<file path="src/rtl/timer_pkg.sv">
// Shared definitions for the timer count-enable controller.
// Latency: n/a (types, constants and a pure helper function only).
// Backpressure: n/a.
//
// Contents:
//   state_e    - controller FSM states (IDLE / RUN / HALT)
//   DIV_MAX    - largest usable prescaler exponent
//   PSC_W      - prescaler counter width
//   psc_limit  - terminal count (2^div_val)-1 with the exponent clamped to DIV_MAX
package timer_pkg;

   localparam int DIV_MAX = 8;
   localparam int PSC_W   = 8;

   typedef enum logic [1:0] {
      IDLE = 2'd0,
      RUN  = 2'd1,
      HALT = 2'd2
   } state_e;

   // Exponents above DIV_MAX saturate, so the limit never exceeds the counter range.
   function automatic logic [PSC_W-1:0] psc_limit(input logic [3:0] div_val);
      logic [3:0]     exp_v;
      logic [PSC_W:0] pow_v;
      logic [PSC_W:0] lim_v;
      exp_v = (div_val > 4'(DIV_MAX)) ? 4'(DIV_MAX) : div_val;
      pow_v = {{PSC_W{1'b0}}, 1'b1} << exp_v;
      lim_v = pow_v - {{PSC_W{1'b0}}, 1'b1};
      return lim_v[PSC_W-1:0];
   endfunction

endpackage

</file>
<file path="src/rtl/timer_prescaler.sv">
// Prescaler: counts RUN cycles and flags the terminal count of a 2^div_val divider.
// Latency: tick_o is decoded from registers only; input changes take effect after one edge.
// Backpressure: none; the counter advances only when the controller reports RUN.
//
// Ports:
//   sys_clk, sys_rst  - clock and synchronous active-high reset
//   idle_i, run_i     - controller is in IDLE / RUN this cycle (HALT when neither)
//   div_en_i          - prescaler enable
//   div_val_i         - prescaler exponent
//   cnt_clr_i         - counter clear strobe (restarts the prescaler)
//   tdr_wr_en_i       - counter write strobe (restarts the prescaler)
//   tick_o            - divider output: high when undivided or at terminal count
module timer_prescaler
   import timer_pkg::*;
(
   input  logic       sys_clk,
   input  logic       sys_rst,
   input  logic       idle_i,
   input  logic       run_i,
   input  logic       div_en_i,
   input  logic [3:0] div_val_i,
   input  logic       cnt_clr_i,
   input  logic       tdr_wr_en_i,
   output logic       tick_o
);

   logic [PSC_W-1:0] int_cnt_q;
   logic [PSC_W-1:0] int_cnt_d;
   logic [3:0]       div_val_q;
   logic             div_en_q;
   logic [PSC_W-1:0] limit;
   logic             at_limit;
   logic             restart;

   // The limit is taken from the registered div_val so tick_o has no input path;
   // any div_val change forces a restart, so the one-cycle lag never miscounts.
   assign limit    = psc_limit(div_val_q);
   assign at_limit = (int_cnt_q == limit);
   assign restart  = cnt_clr_i | tdr_wr_en_i
                   | (div_val_i != div_val_q)
                   | (div_en_i  != div_en_q);

   always_comb begin
      int_cnt_d = int_cnt_q;
      if (idle_i) begin
         int_cnt_d = '0;
      end else if (restart) begin
         int_cnt_d = '0;
      end else if (run_i) begin
         int_cnt_d = at_limit ? '0 : int_cnt_q + 1'b1;
      end
   end

   always_ff @(posedge sys_clk) begin
      if (sys_rst) begin
         int_cnt_q <= '0;
         div_val_q <= '0;
         div_en_q  <= 1'b0;
      end else begin
         int_cnt_q <= int_cnt_d;
         div_val_q <= div_val_i;
         div_en_q  <= div_en_i;
      end
   end

   assign tick_o = ~div_en_q | at_limit;

endmodule

</file>
<file path="src/rtl/cnt_ctrl.sv">
// Count-enable controller: IDLE/RUN/HALT FSM gating a prescaled enable to a 64-bit counter.
// Latency: outputs decode registered state only; inputs act on the next rising edge.
// Backpressure: none; a qualified debugger halt freezes the prescaler and drops cnt_en.
//
// Ports:
//   sys_clk, sys_rst   - clock and synchronous active-high reset
//   timer_en           - run the timer
//   div_en, div_val    - prescaler enable and exponent (ratio 2^div_val, clamped at 2^8)
//   debug_mode         - qualifies halt_req
//   halt_req           - debugger halt request
//   cnt_clr, tdr_wr_en - counter clear / write strobes, both restart the prescaler
//   cnt_en             - count-enable pulse to the counter
//   halt_ack           - high while halted
module cnt_ctrl
   import timer_pkg::*;
(
   input  logic       sys_clk,
   input  logic       sys_rst,
   input  logic       timer_en,
   input  logic       div_en,
   input  logic [3:0] div_val,
   input  logic       debug_mode,
   input  logic       halt_req,
   input  logic       cnt_clr,
   input  logic       tdr_wr_en,
   output logic       cnt_en,
   output logic       halt_ack
);

   state_e state_q;
   logic   halt_ack_q;
   logic   halt_hit;
   logic   st_idle;
   logic   st_run;
   logic   psc_tick;

   assign halt_hit = debug_mode & halt_req;
   assign st_idle  = (state_q == IDLE);
   assign st_run   = (state_q == RUN);

   // All three states share one transition rule: a qualified halt request wins,
   // otherwise timer_en chooses RUN or IDLE. For HALT this is exactly "leave once
   // the request is withdrawn or debug mode drops, towards RUN or IDLE by timer_en".
   always_ff @(posedge sys_clk) begin
      if (sys_rst) begin
         state_q    <= IDLE;
         halt_ack_q <= 1'b0;
      end else if (halt_hit) begin
         state_q    <= HALT;
         halt_ack_q <= 1'b1;
      end else if (timer_en) begin
         state_q    <= RUN;
         halt_ack_q <= 1'b0;
      end else begin
         state_q    <= IDLE;
         halt_ack_q <= 1'b0;
      end
   end

   timer_prescaler u_psc (
      .sys_clk     (sys_clk),
      .sys_rst     (sys_rst),
      .idle_i      (st_idle),
      .run_i       (st_run),
      .div_en_i    (div_en),
      .div_val_i   (div_val),
      .cnt_clr_i   (cnt_clr),
      .tdr_wr_en_i (tdr_wr_en),
      .tick_o      (psc_tick)
   );

   assign cnt_en   = st_run & psc_tick;
   assign halt_ack = halt_ack_q;

endmodule
</file>
<file path="config.mk">
export PLATFORM = asap7
export DESIGN_NAME = cnt_ctrl
export DESIGN_NICKNAME = d
export VERILOG_FILES = /design/src/rtl/timer_pkg.sv /design/src/rtl/timer_prescaler.sv /design/src/rtl/cnt_ctrl.sv
export SDC_FILE = /design/constraint.sdc
export NUM_CORES = 1
export LEC_CHECK = 0
export BUFFER_PORTS_ARGS = -buffer_cell BUFx4_ASAP7_75t_R
export CELL_PAD_IN_SITES_DETAIL_PLACEMENT = 0
export CELL_PAD_IN_SITES_GLOBAL_PLACEMENT = 2
export CORE_ASPECT_RATIO = 1.25
export CORE_UTILIZATION = 38
export CORNER = BC
export CTS_CLUSTER_SIZE = 12
export DETAILED_ROUTE_END_ITERATION = 10
export GPL_TIMING_DRIVEN = 0
export PLACE_DENSITY_LB_ADDON = 0.1
export SLEW_MARGIN = 5
export SYNTH_ARGS = -nofsm -noshare
export SYNTH_HDL_FRONTEND = slang
export SYNTH_HIERARCHICAL = 1
export SYNTH_MINIMUM_KEEP_SIZE = 0
export SYNTH_SLANG_ARGS = --single-unit
export TNS_END_PERCENT = 10
</file>
<file path="constraint.sdc">
# times in ps, capacitances in fF
create_clock -name sys_clk -period 255 [get_ports sys_clk]
set_input_delay 51 -clock sys_clk [delete_from_list [all_inputs] [get_ports sys_clk]]
set_output_delay 51 -clock sys_clk [all_outputs]
set_load 2 [all_outputs]
</file>
# Word-level counts from Yosys, hierarchy flattened
# Cells that the tools add are included.
# word_totals
word_cells	29
register_bits	16
input_bits	12
output_inout_bits	2
# classes
n_eq_ne	4
magnitude_cmp	1
bitwise_logic	7
shift	1
n_mux	5
n_addsub	2
n_reduce_logical	3
# ops
operator	count
$add A8 B1 Y8 const B	1
$eq A8 B8 Y1	1
$mux W8	1
$shl A1 B4 Y8 const A	1
$sub A8 B1 Y8 const B	1
$gt A4 B4 Y1 const B	1
$mux W4	1
$ne A4 B4 Y1	1
$or A1 B1 Y1	4
$reduce_or A3 Y1	1
$and A1 B1 Y1	2
$eq A2 B1 Y1 const B	1
$logic_not A2 Y1	1
$mux W1	2
$mux W2	1
$reduce_or A2 Y1	1
$ne A1 B1 Y1	1
$not A1 Y1	1

# Logic depth before layout (Yosys ltp)
# Gate-level depths: netlist of run 1.
# depth
ltp_word	7
mapped_depth	7
ltp_nobuf	7

# Cells and area by module
# The synthesis of run 1 kept the hierarchy.
# by_module_without_submodules
module	area_per_inst_um2	cells_per_inst	n_inst	seq_area_each_um2
timer_prescaler	12.743	90	1	3.791
cnt_ctrl	1.312	11	1	0.583

# Worst setup path before layout of run 1
# No wires, ideal clock.
# synth_timing
path_type	register to register
start	register state_q[0]
end	register u_psc.int_cnt_q[7]
period_less_slack_ps	206.0
n_path_buf	0
t_required_ps	239.8
stages_incl_launch_ff	8
arrival_ps	190.7
slack_ps	49.0
setup_ps	15.2
path_cell_list	DFFHQNx1 INVx1 AND2x2 INVx1 OR4x1 OR5x1 XOR2x2 AND3x2
# synth_between
elab_cells_between_ends	3
cone_classes	1 x eq/ne; 2 x reduce/logical
# synth_lines
element	line_no	rtl
from (decl)	cnt_ctrl.sv:30	state_e state_q;
from (signal assigned)	cnt_ctrl.sv:46	state_q <= IDLE;
from (signal assigned)	cnt_ctrl.sv:49	state_q <= HALT;
from (signal assigned)	cnt_ctrl.sv:52	state_q <= RUN;
$eq A2 B1 Y1	cnt_ctrl.sv:39	assign st_run = (state_q == RUN);
named net st_run	cnt_ctrl.sv:34	logic st_run;
to (signal assigned)	timer_prescaler.sv:60	int_cnt_q <= int_cnt_d;
to (decl)	timer_prescaler.sv:27	logic [PSC_W-1:0] int_cnt_q;
# The timed path passes the listed nets, and every way through them passes these cells.
# A chain may end at the register's enable or synchronous reset.

# Worst setup path in the final report of run 1
# layout_timing
start	register u_psc.div_val_q[3]
end	output cnt_en
# layout_between
elab_chain_cells	7
# layout_lines
element	line_no	rtl
from (decl)	timer_prescaler.sv:29	logic [3:0] div_val_q;
from (signal assigned)	timer_prescaler.sv:61	div_val_q <= div_val_i;
$gt A4 B4 Y1	timer_pkg.sv:26	exp_v = (div_val > 4'(DIV_MAX)) ? 4'(DIV_MAX) : div_val;
$mux W4 *	timer_pkg.sv:26	
$shl A1 B4 Y8 *	timer_pkg.sv:27	pow_v = {{PSC_W{1'b0}}, 1'b1} << exp_v;
$sub A8 B1 Y8 *	timer_pkg.sv:28	lim_v = pow_v - {{PSC_W{1'b0}}, 1'b1};
$eq A8 B8 Y1 *	timer_prescaler.sv:38	assign at_limit = (int_cnt_q == limit);
$or A1 B1 Y1 *	timer_prescaler.sv:66	assign tick_o = ~div_en_q | at_limit;
named net psc_tick	cnt_ctrl.sv:35	logic psc_tick;
$and A1 B1 Y1 *	cnt_ctrl.sv:72	assign cnt_en = st_run & psc_tick;
to (decl)	cnt_ctrl.sv:26	output logic cnt_en,
# The timed path passes the listed nets; every way through them passes the cells marked *.

==> results of run 1 <==
power by group:
group | internal (uW) | total, uW | switching (uW)
Sequential | 89.5 | 91.0 | 1.46
Combinational | 26.3 | 43.2 | 16.9
Clock | 42.3 | 72.8 | 30.5
worst reg2reg max path, stage by stage, from the launching register on:
cell and delay, ps:
DFFHQNx1_ASAP7_75t_R 46, AND2x2_ASAP7_75t_R 24, INVx1_ASAP7_75t_R 13, OR4x1_ASAP7_75t_R 36
OR5x1_ASAP7_75t_R 40, XOR2x2_ASAP7_75t_R 27, AND3x2_ASAP7_75t_R 20
repair_timing:
item,CTS,global route
endpoints found under the setup margin,1,1
pin swaps,4,0
gates resized for setup,4,0
setup buffers,4,0
cloned,1,0
area by class of cell:
type / instances / area [um2]
Fill cell: 197 / 17.3
Multi-Input combinational cell: 70 / 8.43
Sequential cell: 15 / 4.39
Timing Repair Buffer: 18 / 1.78
Tap cell: 48 / 1.40
Buffer: 7 / 0.889
Clock buffer: 4 / 0.452
Inverter: 9 / 0.394
placed cells by master (no fill, tap or decap), types with 3 or more instances in the layout:
cell,synthesis,routed
NAND2x1_ASAP7_75t_R,3,3
DFFHQNx1_ASAP7_75t_R,15,14
OR2x2_ASAP7_75t_R,3,3
BUFx2_ASAP7_75t_R,1,4
AO32x1_ASAP7_75t_R,3,3
BUFx4_ASAP7_75t_R,0,12
OR3x1_ASAP7_75t_R,3,3
OAI21x1_ASAP7_75t_R,4,4
XNOR2x2_ASAP7_75t_R,6,6
INVx1_ASAP7_75t_R,9,9
BUFx6f_ASAP7_75t_R,4,5
OR4x1_ASAP7_75t_R,4,4
BUFx3_ASAP7_75t_R,1,6
NOR2x1_ASAP7_75t_R,3,3
AND4x2_ASAP7_75t_R,6,6
AND2x2_ASAP7_75t_R,10,10
routing by layer:
metal  GRT usage [%]  wire (um)  vias to the layer above
M1                 -          -                      391
M2              8.74         81                      502
M3              10.2        120                       27
M4              2.41         16                        9
M5              1.78          8                        0
M6                 0          0                        0
M7                 0          0                        -
flip-flops by register name, indices dropped and copies added, names as in the netlist:
register,count
u_psc/div_val_q,4
state_q,2
u_psc/int_cnt_q,8
u_psc/div_en_q,1
metrics by stage:
step | utilization (%) | std cells | setup TNS (ps) | power, uW | setup WS (ps)
after CTS | 50.7 | 171 | -2.43 | 208 | -2.43
after floorplan | - | 101 | 0 | 124 | 49.0
after detailed placement | 48.0 | 162 | 0 | 134 | 30.5
after global routing | 50.7 | 171 | -8.83 | 213 | -8.83
final | 50.7 | 171 | -1.56 | 207 | -1.56
after global placement | 48.0 | 162 | 0 | 134 | 31.6
worst max path at each step:
stage                       startpoint            endpoint  slack (ps)  depth (start not counted)
finish              u_psc/div_val_q[3]              cnt_en          -2                          7
global route        u_psc/div_val_q[3]              cnt_en          -9                          7
CTS                 u_psc/div_val_q[3]              cnt_en          -2                          7
detailed placement  u_psc/div_val_q[1]              cnt_en          31                          7
global placement    u_psc/div_val_q[3]              cnt_en          32                          7
floorplan                   state_q[0]  u_psc/int_cnt_q[7]          49                          7
cells by family after synthesis:
family / after synthesis / synth area share (%)
xor gates and xnor gates: 10 / 11.6
buffers and inverters: 16 / 8.92
AOI/OAI and AO/OA: 15 / 14.0
DFF: 15 / 31.1
and+or+nand+nor: 45 / 34.3
==> metrics list, run 1 <==
* Crit path buf inv count: 2
- Power Dens Cells: 11700 nW/um2
- Routability-driven placement finished with a final weighted congestion of 0.488.
- Entering global routing, the biggest net connects 11 pins.
* CP Data Arrival Time: 206 ps
- The Yosys step of the flow raised 33 warnings.
- The initialized floorplan defines 24 standard-cell rows.
- Part of the Yosys area used for sequential elements: 31.1%
* Class of the worst hold path: in2reg
* Most frequently used flop master after synthesis: DFFHQNx1_ASAP7_75t_R
- Number of buffers inserted by port buffering: 13
- The final reports fail on setup timing.
- Element type at the critical path start: flip-flop
- Number of hold-slack violations in the final timing report: 0
- After detailed routing, the average wire length per cell comes to 1.32 um.
- IR analysis of the VDD net gives a maximum drop of 3060 uV.
- The HPWL after detailed placement is 185 um.
- WL final: 226 um
- Start-to-end type of the worst setup path: reg2out
- First-pass detailed-route iteration total: 3
- Clock transition at the register clock pins on the worst setup and hold paths after CTS: 22 ps
- The initial utilization of the core area, before any placement, comes to 40.2%.
- P&R area growth vs syn: 26.1%
* Sequence of cells on the critical path: BUFx6f, AND4x1, AO32x1, OA221x2, AO21x1, AND3x1, BUFx4f
* Synth async-reset ratio: 0%
- For this run, design rule violations remaining after detail routing come to 0.
- Total GRT Usage: 4.77%
* Clock root cell: BUFx2_ASAP7_75t_R
* Vias in the first global route: 965
- H-Tree Level Count: 1
- Cell type contributing the most total cell area after synthesis: DFFHQNx1_ASAP7_75t_R
- In this run the static leakage power is 0.0117 uW.
* Overall die width: 7.44 um
- Counting instances in the post-synthesis netlist gives the leading cell types as DFFHQNx1_ASAP7_75t_R, AND2x2_ASAP7_75t_R, INVx1_ASAP7_75t_R.
* Placeable core region: 35.0 um2
- Mean instance size in the synthesized netlist: 0.139 um2
- Share of the synthesized area in the top cell type: 31.1%
- First-pass GRT wire length: 400 um
* Unique cell type count in the Yosys netlist: 34
* Placed instance area: 16.8 um2
* Internal reg-to-reg setup slack: 45 ps
- Actual transition at the worst max-transition pin: 43.8 ps
- Share of layout cells above drive strength 1: 56.9%
* Stage delay of the slowest cell on the critical path: 46 ps
- Total die area: 65.5 um2
* Top-count cell post-synth: DFFHQNx1_ASAP7_75t_R
* Post-Route Skew: 3.08 ps
- Unrepaired setup endpoints after global routing: true
- Setup violations remaining at the end of the flow were counted as 1.
- The slowest stage of the critical path belongs to the cell DFFHQNx1_ASAP7_75t_R.
- Max Fclk: 3900 MHz
- Family of cells with the greatest summed delay on the critical path: compound AO/OA/AOI/OAI gates
- Summed over all layers, the global routing overflow is 0.
- RR Startpoint: state_q[1]
* Final design area excluding fillers: 17.7 um2
* Final count of pins violating max slew: 0
- Combined area of all synthesized cells: 14.1 um2
- The startpoint identified for the worst hold timing path is sys_rst.
- Instance count of the mapped netlist: 101
* Max cap viols: 0
- The number of antenna diodes in the final layout is 0.
- Maximum buffer depth of the clock tree: 2
- After clock tree synthesis, the flow added hold-fix buffers numbering 0.
- In this run, CTS created clock tree buffers numbering 3.
* DRT antenna net count: 0
- For this block, the initial DRC count from the detailed router was 14.
- IO Count: 14
- Hold is met by 28.8 ps.
- Synthesized Nets: 113
- Clock net sink count: 15
- Of all nets on the critical path, the largest fanout is 5.
- Worst Hold Path Cells: 2
- Number of nets at the end of the flow: 136
- The path with the worst hold slack has its endpoint at state_q[1].
- Counting cells, the worst reg-to-reg path comes to 6.
- By area the synthesized netlist is led by DFFHQNx1_ASAP7_75t_R, XNOR2x2_ASAP7_75t_R, AND2x2_ASAP7_75t_R.
* Category of the worst setup path capture point: primary output
- Final clock period utilization by the worst path: 101%
- Min cycle time layout: 257 ps
- Relative max-transition margin: 86.3%
- Final worst slack: -1.56 ps
- At the worst endpoint, the required time is 204 ps.
- The later pin in the worst-skew pair is clocked with a latency of 33 ps.
* Run status: complete, but fails checks
- Die height: 8.80 um
- Clock tree from TritonCTS: done
- R2r endpoint: u_psc/int_cnt_q[7]
- Via/cell ratio: 5.43
- Total number of vias: 929
* Number of flip-flops and latches in the synthesized netlist: 15
No activity file was read; power rests on OpenSTA's default activity.
==> run 2, diff against run 1 <==
- CORE_UTILIZATION: 38 -> 41
- clock period: 255 -> 300 ps (I/O delays scaled with it)
==> run 2 against run 1 <==
Against the previous run:
- the run now ends clean
- power fell by 17%
- sequential power decreased by 15%
- wire length down 2.7%
- via count shrank 6.4%
- flip-flop and latch count did not move
==> metrics list, run 2 (synthesized netlist as in run 1, its figures left out) <==
- The detailed-route vias per instance was 5.30 (-2.4%).
- The number of buffers inserted by post-CTS setup repair was 0 (-4).
- P&R area growth vs syn: 22.2%
- The cell row count was 23 (-4.2%).
- Cell type of the slowest stage on the worst timing path: DFFHQNx1_ASAP7_75t_R
- The register with the most flip-flops in the final layout is u_psc/int_cnt_q.
- The via count of the first global-routing pass was 918 (-4.9%).
* Most frequent standard cell in the layout excluding fill and tap cells: DFFHQNx1_ASAP7_75t_R
- Of the available clock period, the critical path in the final layout requires 89.8%.
* Required arrival time at the worst endpoint: 240 ps (+36 ps)
- Run status: finished, final reports clean
* Post-DR wirelength/cell: 1.34 um (+1.5%)
* DP Cell Count: 160 (-1.2%)
- Total die area: 61.8 um2 (-5.5%)
* Resize count post-CTS: 0 (-4)
- The final wirelength came to 220 um (-2.7%).
* Share of layout cells above drive strength 1: 54.2% (-2.7 points)
* Largest net degree at the start of global routing: 11 (unchanged)
- Drc violations: 0 (unchanged)
- Count of filler cells inserted in the layout: 178 (-9.6%)
* Overall power after layout: 173 uW (-17%)
* Number of diodes: 0 (unchanged)
* Overall die width: 7.24 um (-2.7%)
- Number of nets at the end of the flow: 131 (-3.7%)
- Clock net sink count: 15 (unchanged)
* First-pass detailed-route iteration total: 2 (-1)
- Number of buffers inserted by port buffering: 13 (unchanged)
- Unrepaired setup endpoints after global routing: false
* Max cap viols: 0 (unchanged)
- The number of buffers on the longest clock path was 2 (unchanged).
- Count of placed standard cells in the final layout, fillers left out: 164 (-4.1%)
- The worst path in the final design needs a cycle of 270 ps, including I/O delays and setup.
* Category of the worst setup path capture point: primary output
- The die outline height is 8.55 um (-2.9%).
- Total GRT Usage: 5.02% (+0.25 points)
* CP Data Arrival Time: 210 ps (+4 ps)
- Traced cell by cell, the critical path runs through BUFx6f, AND4x1, AO32x1, OA22x2, AO21x1, AND3x1, BUFx4.
- Class of the worst hold path: in2reg
* Number of hold-slack violations in the final timing report: 0 (unchanged)
- Clock network latency to the later pin of the worst-skew pair: 33 ps (about the same)
- The number of pins with negative max-slew slack in the final report was 0 (unchanged).
- The maximum vdd ir drop is 4120 uV (+35%).
* Power Dens Cells: 10100 nW/um2 (-14%)
* Max Fclk: 3710 MHz
- Final total negative setup slack: 0 ps (+1.56 ps)
- Final setup violation count: 0 (-1)
- Routability-driven placement congestion ratio: 0.489 (+0.12%)
* Clock root cell: BUFx2_ASAP7_75t_R
- The biggest fanout along the worst timing path came to 10 (+5).
- The number of flip-flops under the largest register name was 8 (unchanged).
* IO Count: 14 (unchanged)
* Drt first-iter violations: 11 (-3)
- The transition time of the tightest slew-check pin is 45.0 ps (+1.11 ps).
* First-pass GRT wire length: 385 um (-3.8%)
- The count of hold-fix buffers inserted at cts is 0 (unchanged).
* Post-Route Skew: 3.00 ps (-0.0849 ps)
- H-Tree Level Count: 1 (unchanged)
- The HPWL after detailed placement came to 188 um (+1.6%).
- STA classifies the critical path startpoint as a flip-flop.
- Stage delay of the slowest cell on the critical path: 44 ps (-3 ps)
- The setup slack of the critical path after layout came to 30.5 ps (+32.0 ps).
* Placeable core region: 32.2 um2 (-8.0%)
- Worst slack, placed: 66.8 ps (+36.3 ps)
- The utilization of the core after routing was 53.4% (+2.7 points).
- Total number of vias: 870 (-6.4%)
* Effective utilization at floorplan: 43.7% (+3.5 points)
* DRT antenna net count: 0 (unchanged)
- Clock tree from TritonCTS: done
* Relative max-transition margin: 86.0% (-0.35 points)
- Biggest registers after layout: u_psc/int_cnt_q x8, u_psc/div_val_q x4, state_q x2
- Leakage power of the design: 0.0112 uW (-4.7%)
- Start-to-end type of the worst setup path: reg2out
- In the layout the commonest cells are DFFHQNx1_ASAP7_75t_R, BUFx4_ASAP7_75t_R, AND2x2_ASAP7_75t_R.
* Clock buffer count from CTS: 3 (unchanged)
- The clock transition at the registers of the reported paths came to 22 ps (about the same).
* Sum of overflow across all layers after global routing: 0 (unchanged)
## run 2: power breakdown
group	switching, uW	leakage (uW)	internal [uW]
Sequential	1.13	0.00244	76.1
Combinational	13.9	0.00838	20.1
Clock	25.6	0.000359	35.9
## run 2: layout make-up
class | instances | area (um2) | share of cell area, %
Timing Repair Buffer | 13 | 1.33 | 7.72
Inverter | 9 | 0.394 | 2.29
Clock buffer | 4 | 0.452 | 2.63
Sequential cell | 15 | 4.37 | 25.5
Multi-Input combinational cell | 70 | 8.43 | 49.1
Buffer | 7 | 0.860 | 5.01
Tap cell | 46 | 1.34 | 7.81
## run 2: final timing paths
path | start | to | slack (ps) | cells past startpoint
max | u_psc/div_val_q[3] | cnt_en | 30 | 7
min | sys_rst | state_q[1] | 38 | 2
max reg2reg | state_q[0] | u_psc/int_cnt_q[7] | 90 | 7
min reg2reg | u_psc/int_cnt_q[6] | u_psc/int_cnt_q[6] | 55 | 2
## run 2: routing by layer
| layer | up-vias | GRT usage (%) | wire length, um |
|---|---|---|---|
| M3 | 23 | 10.6 | 117 |
| M7 | - | 0 | 0 |
| M6 | 0 | 0 | 0 |
| M2 | 459 | 9.51 | 82 |
| M1 | 379 | - | - |
| M4 | 9 | 2.42 | 13 |
| M5 | 0 | 1.90 | 6 |
## run 2: metrics by stage
step | area, um2 | hold WS [ps]
floorplan | 14.1 | 50.5
global placement | 16.7 | 53.5
detailed placement | 16.7 | 55.0
CTS | 17.2 | 37.8
global route | 17.2 | 37.0
finish | 17.2 | 37.9
## run 2: critical path: cells and delay by family (launching register included)
family,cells,cell delay [ps]
buffers and inverters,2,37
and+or+nand+nor,2,38
AOI/OAI and AO/OA,3,58
DFF,1,44
==> run 3, diff against run 2 <==
- CORE_UTILIZATION: 41 -> 42
- CTS_BUF_LIST: not set -> BUFx4_ASAP7_75t_R
==> run 3 against run 2 <==
Against the previous run:
- clock power shrank 18%
- critical path type unchanged
- highest routed layer unchanged
- register-to-register slack about the same
- first-iteration DRC count fell by 55%
- flip-flop and latch count stayed put
- non-clock buffer count is the same
- global-route usage down 0.27 points
- largest power group unchanged
- maximum frequency down 1.8%
- sequential share of layout area is 0.13 points higher
==> metrics list, run 3 (synthesized netlist as in run 1, its figures left out) <==
- The areal power density over the cells came to 9480 nW/um2 (-5.7%).
* Vias in the first global route: 941 (+2.5%)
- The final critical delay including setup and external delays is 274 ps (+4.90 ps).
* Max Fclk: 3640 MHz (-1.8%)
- The path with the worst hold slack has its endpoint at state_q[1].
- Leakage power of the design: 0.0111 uW (-0.88%)
* Overall die width: 7.17 um (-0.86%)
- Total number of vias: 877 (+0.80%)
- Post-DP HPWL: 177 um (-5.4%)
* Number of nets at the end of the flow: 131 (unchanged)
- The highest cell delay on the worst timing path is 42 ps (-2 ps).
- The level count of the clock H-tree came to 1 (unchanged).
* Number of setup buffers added after CTS: 0 (unchanged)
* Final total negative setup slack: 0 ps (unchanged)
- Class of the worst hold path: in2reg
* Number of hold-slack violations in the final timing report: 0 (unchanged)
- Final worst slack: 25.6 ps (-4.90 ps)
* Core Util, Final: 53.6% (+0.29 points)
* Clock buffer count from CTS: 3 (unchanged)
* Most frequent standard cell in the layout excluding fill and tap cells: BUFx4_ASAP7_75t_R
* Start-to-end type of the worst setup path: reg2out
- The die outline height is 8.47 um (-0.90%).
* Final setup violation count: 0 (unchanged)
- Launch point of the worst hold path: sys_rst
- Relative to the synthesized area, the layout overhead comes to 21.6%.
* Via/cell ratio: 5.35 (+0.80%)
- Crit path buf inv count: 2 (unchanged)
- The routed length on M2 came to 73 um (-11%).
- The overall global routing resource usage is 4.75% (-0.27 points).
- Wire length on M4: 13 um (unchanged)
- Relative max-transition margin: 86.3% (+0.30 points)
- The final instance area is 17.1 um2 (-0.51%).
- Post-DR wirelength/cell: 1.25 um (-6.8%)
- The largest registers in the layout are u_psc/int_cnt_q x8, u_psc/div_val_q x4, state_q x2.
- Register with the most flip-flops: u_psc/int_cnt_q
- The arrival time reported for the critical path endpoint came to 214 ps (+5 ps).
* Worst Reg-to-Reg Cells: 7 (unchanged)
* IO Count: 14 (unchanged)
* Sum of overflow across all layers after global routing: 0 (unchanged)
* Required arrival time at the worst endpoint: 240 ps (about the same)
* Placement row count: 23 (unchanged)
- Placed instance area: 16.7 um2 (unchanged)
* Max cap viols: 0 (unchanged)
- Worst slack, placed: 65.8 ps (-1.02 ps)
- Placeable core region: 31.9 um2 (-1.0%)
- Clock transition at the register clock pins on the worst setup and hold paths after CTS: 15 ps (-7 ps)
- Drt first-iter violations: 5 (-6)
* Actual transition at the worst max-transition pin: 44.0 ps (-0.968 ps)
- R2r endpoint: u_psc/int_cnt_q[7]
- The number of instances resized during post-cts repair is 0 (unchanged).
- The clock latency of the later-clocked register in the worst-skew pair was 38 ps (+5 ps).
- Clock root cell: BUFx4_ASAP7_75t_R
- Clock tree from TritonCTS: done
* Category of the worst setup path capture point: primary output
* Routability-driven placement congestion ratio: 0.489 (about the same)
- STA classifies the critical path startpoint as a flip-flop.
- Final clock period utilization by the worst path: 91.5% (+1.6 points)
- WL final: 205 um (-6.8%)
- Share of layout cells above drive strength 1: 54.2% (unchanged)
- The number of buffers on the longest clock path is 2 (unchanged).
- The initial standard-cell utilization of the core came to 44.1% (+0.46 points).
* Clock net sink count: 15 (unchanged)
- The maximum number of pins on one net before global-route repair came to 11 (unchanged).
- The worst reg-to-reg setup slack is 90 ps (about the same).
- The clock skew is 2.13 ps (-0.869 ps).
* Count of filler cells inserted in the layout: 174 (-2.2%)
- Total die area: 60.7 um2 (-1.8%)
- The cell depth of the worst hold path is 2 (unchanged).
- Leaving out fill and tap cells, the most frequent cells in the layout are BUFx4_ASAP7_75t_R, DFFHQNx1_ASAP7_75t_R, AND2x2_ASAP7_75t_R.
* Number of diodes: 0 (unchanged)
- First-pass GRT wire length: 363 um (-5.7%)
- The number of flip-flops under the largest register name was 8 (unchanged).
- Count of hold buffers inserted by post-cts repair: 0 (unchanged)
- The cell family contributing the most delay on the critical path is compound AO/OA/AOI/OAI gates.
- The critical path goes through BUFx6f, AND4x1, AO32x1, OA22x2, AO21x1, AND3x1, BUFx4.
- Final count of pins violating max slew: 0 (unchanged)
* Maximum ir drop on the vdd rail: 3420 uV (-17%)
- Tracing the worst setup path back leads to its startpoint at u_psc/div_val_q[3].
- The worst register-to-register path begins at state_q[0].
- In this run the top signal layer used is M5.
* Unrepaired setup endpoints after global routing: false
* Maximum fanout along the worst path: 10 (unchanged)
- First-pass detailed-route iteration total: 3 (+1)
- The remaining antenna violation count after routing came to 0 (unchanged).
- The number of input and output port buffers inserted was 13 (unchanged).
- On the critical path, the stage with the largest delay is an instance of DFFHQNx1_ASAP7_75t_R.
- Run status: finished, final reports clean
* M3 Wirelength: 110 um (-6.0%)
- Drc violations: 0 (unchanged)
[run 3: worst max-delay path by stage]
stage	end	slack [ps]	depth (start not counted)
floorplan	cnt_en	87	6
global placement	cnt_en	68	7
detailed placement	cnt_en	66	7
CTS	cnt_en	25	7
global route	cnt_en	18	7
finish	cnt_en	26	7
[run 3: layout make-up]
type	count	area [um2]	share of cell area, %
plain buffers	7	0.860	5.03
repair buffers	13	1.33	7.76
flip-flops and latches	15	4.37	25.6
inverters	9	0.394	2.30
clock buffers	3	0.306	1.79
multi-input cells	70	8.43	49.3
well taps	46	1.34	7.85
clock inverters	1	0.0583	0.341
[run 3: where the power goes]
part           switching [uW]  internal (uW)
clock                    25.5           25.0
combinational            13.7           20.1
sequential               1.12           76.6
total                    40.3            122
[run 3: routing by layer]
| layer | track usage [%] | up-vias |
|---|---|---|
| M1 | - | 380 |
| M2 | 8.14 | 463 |
| M3 | 10.5 | 25 |
| M4 | 2.38 | 9 |
| M5 | 2.01 | 0 |
| M6 | 0 | 0 |
| M7 | 0 | - |
[run 3: per-stage QoR]
stage                     power, uW  hold slack [ps]  std cells
after floorplan                 106             50.5        101
after global placement          114             53.4        160
after detailed placement        114             55.0        160
after CTS                       163             34.3        164
after global routing            166             34.1        164
final                           162             34.3        164
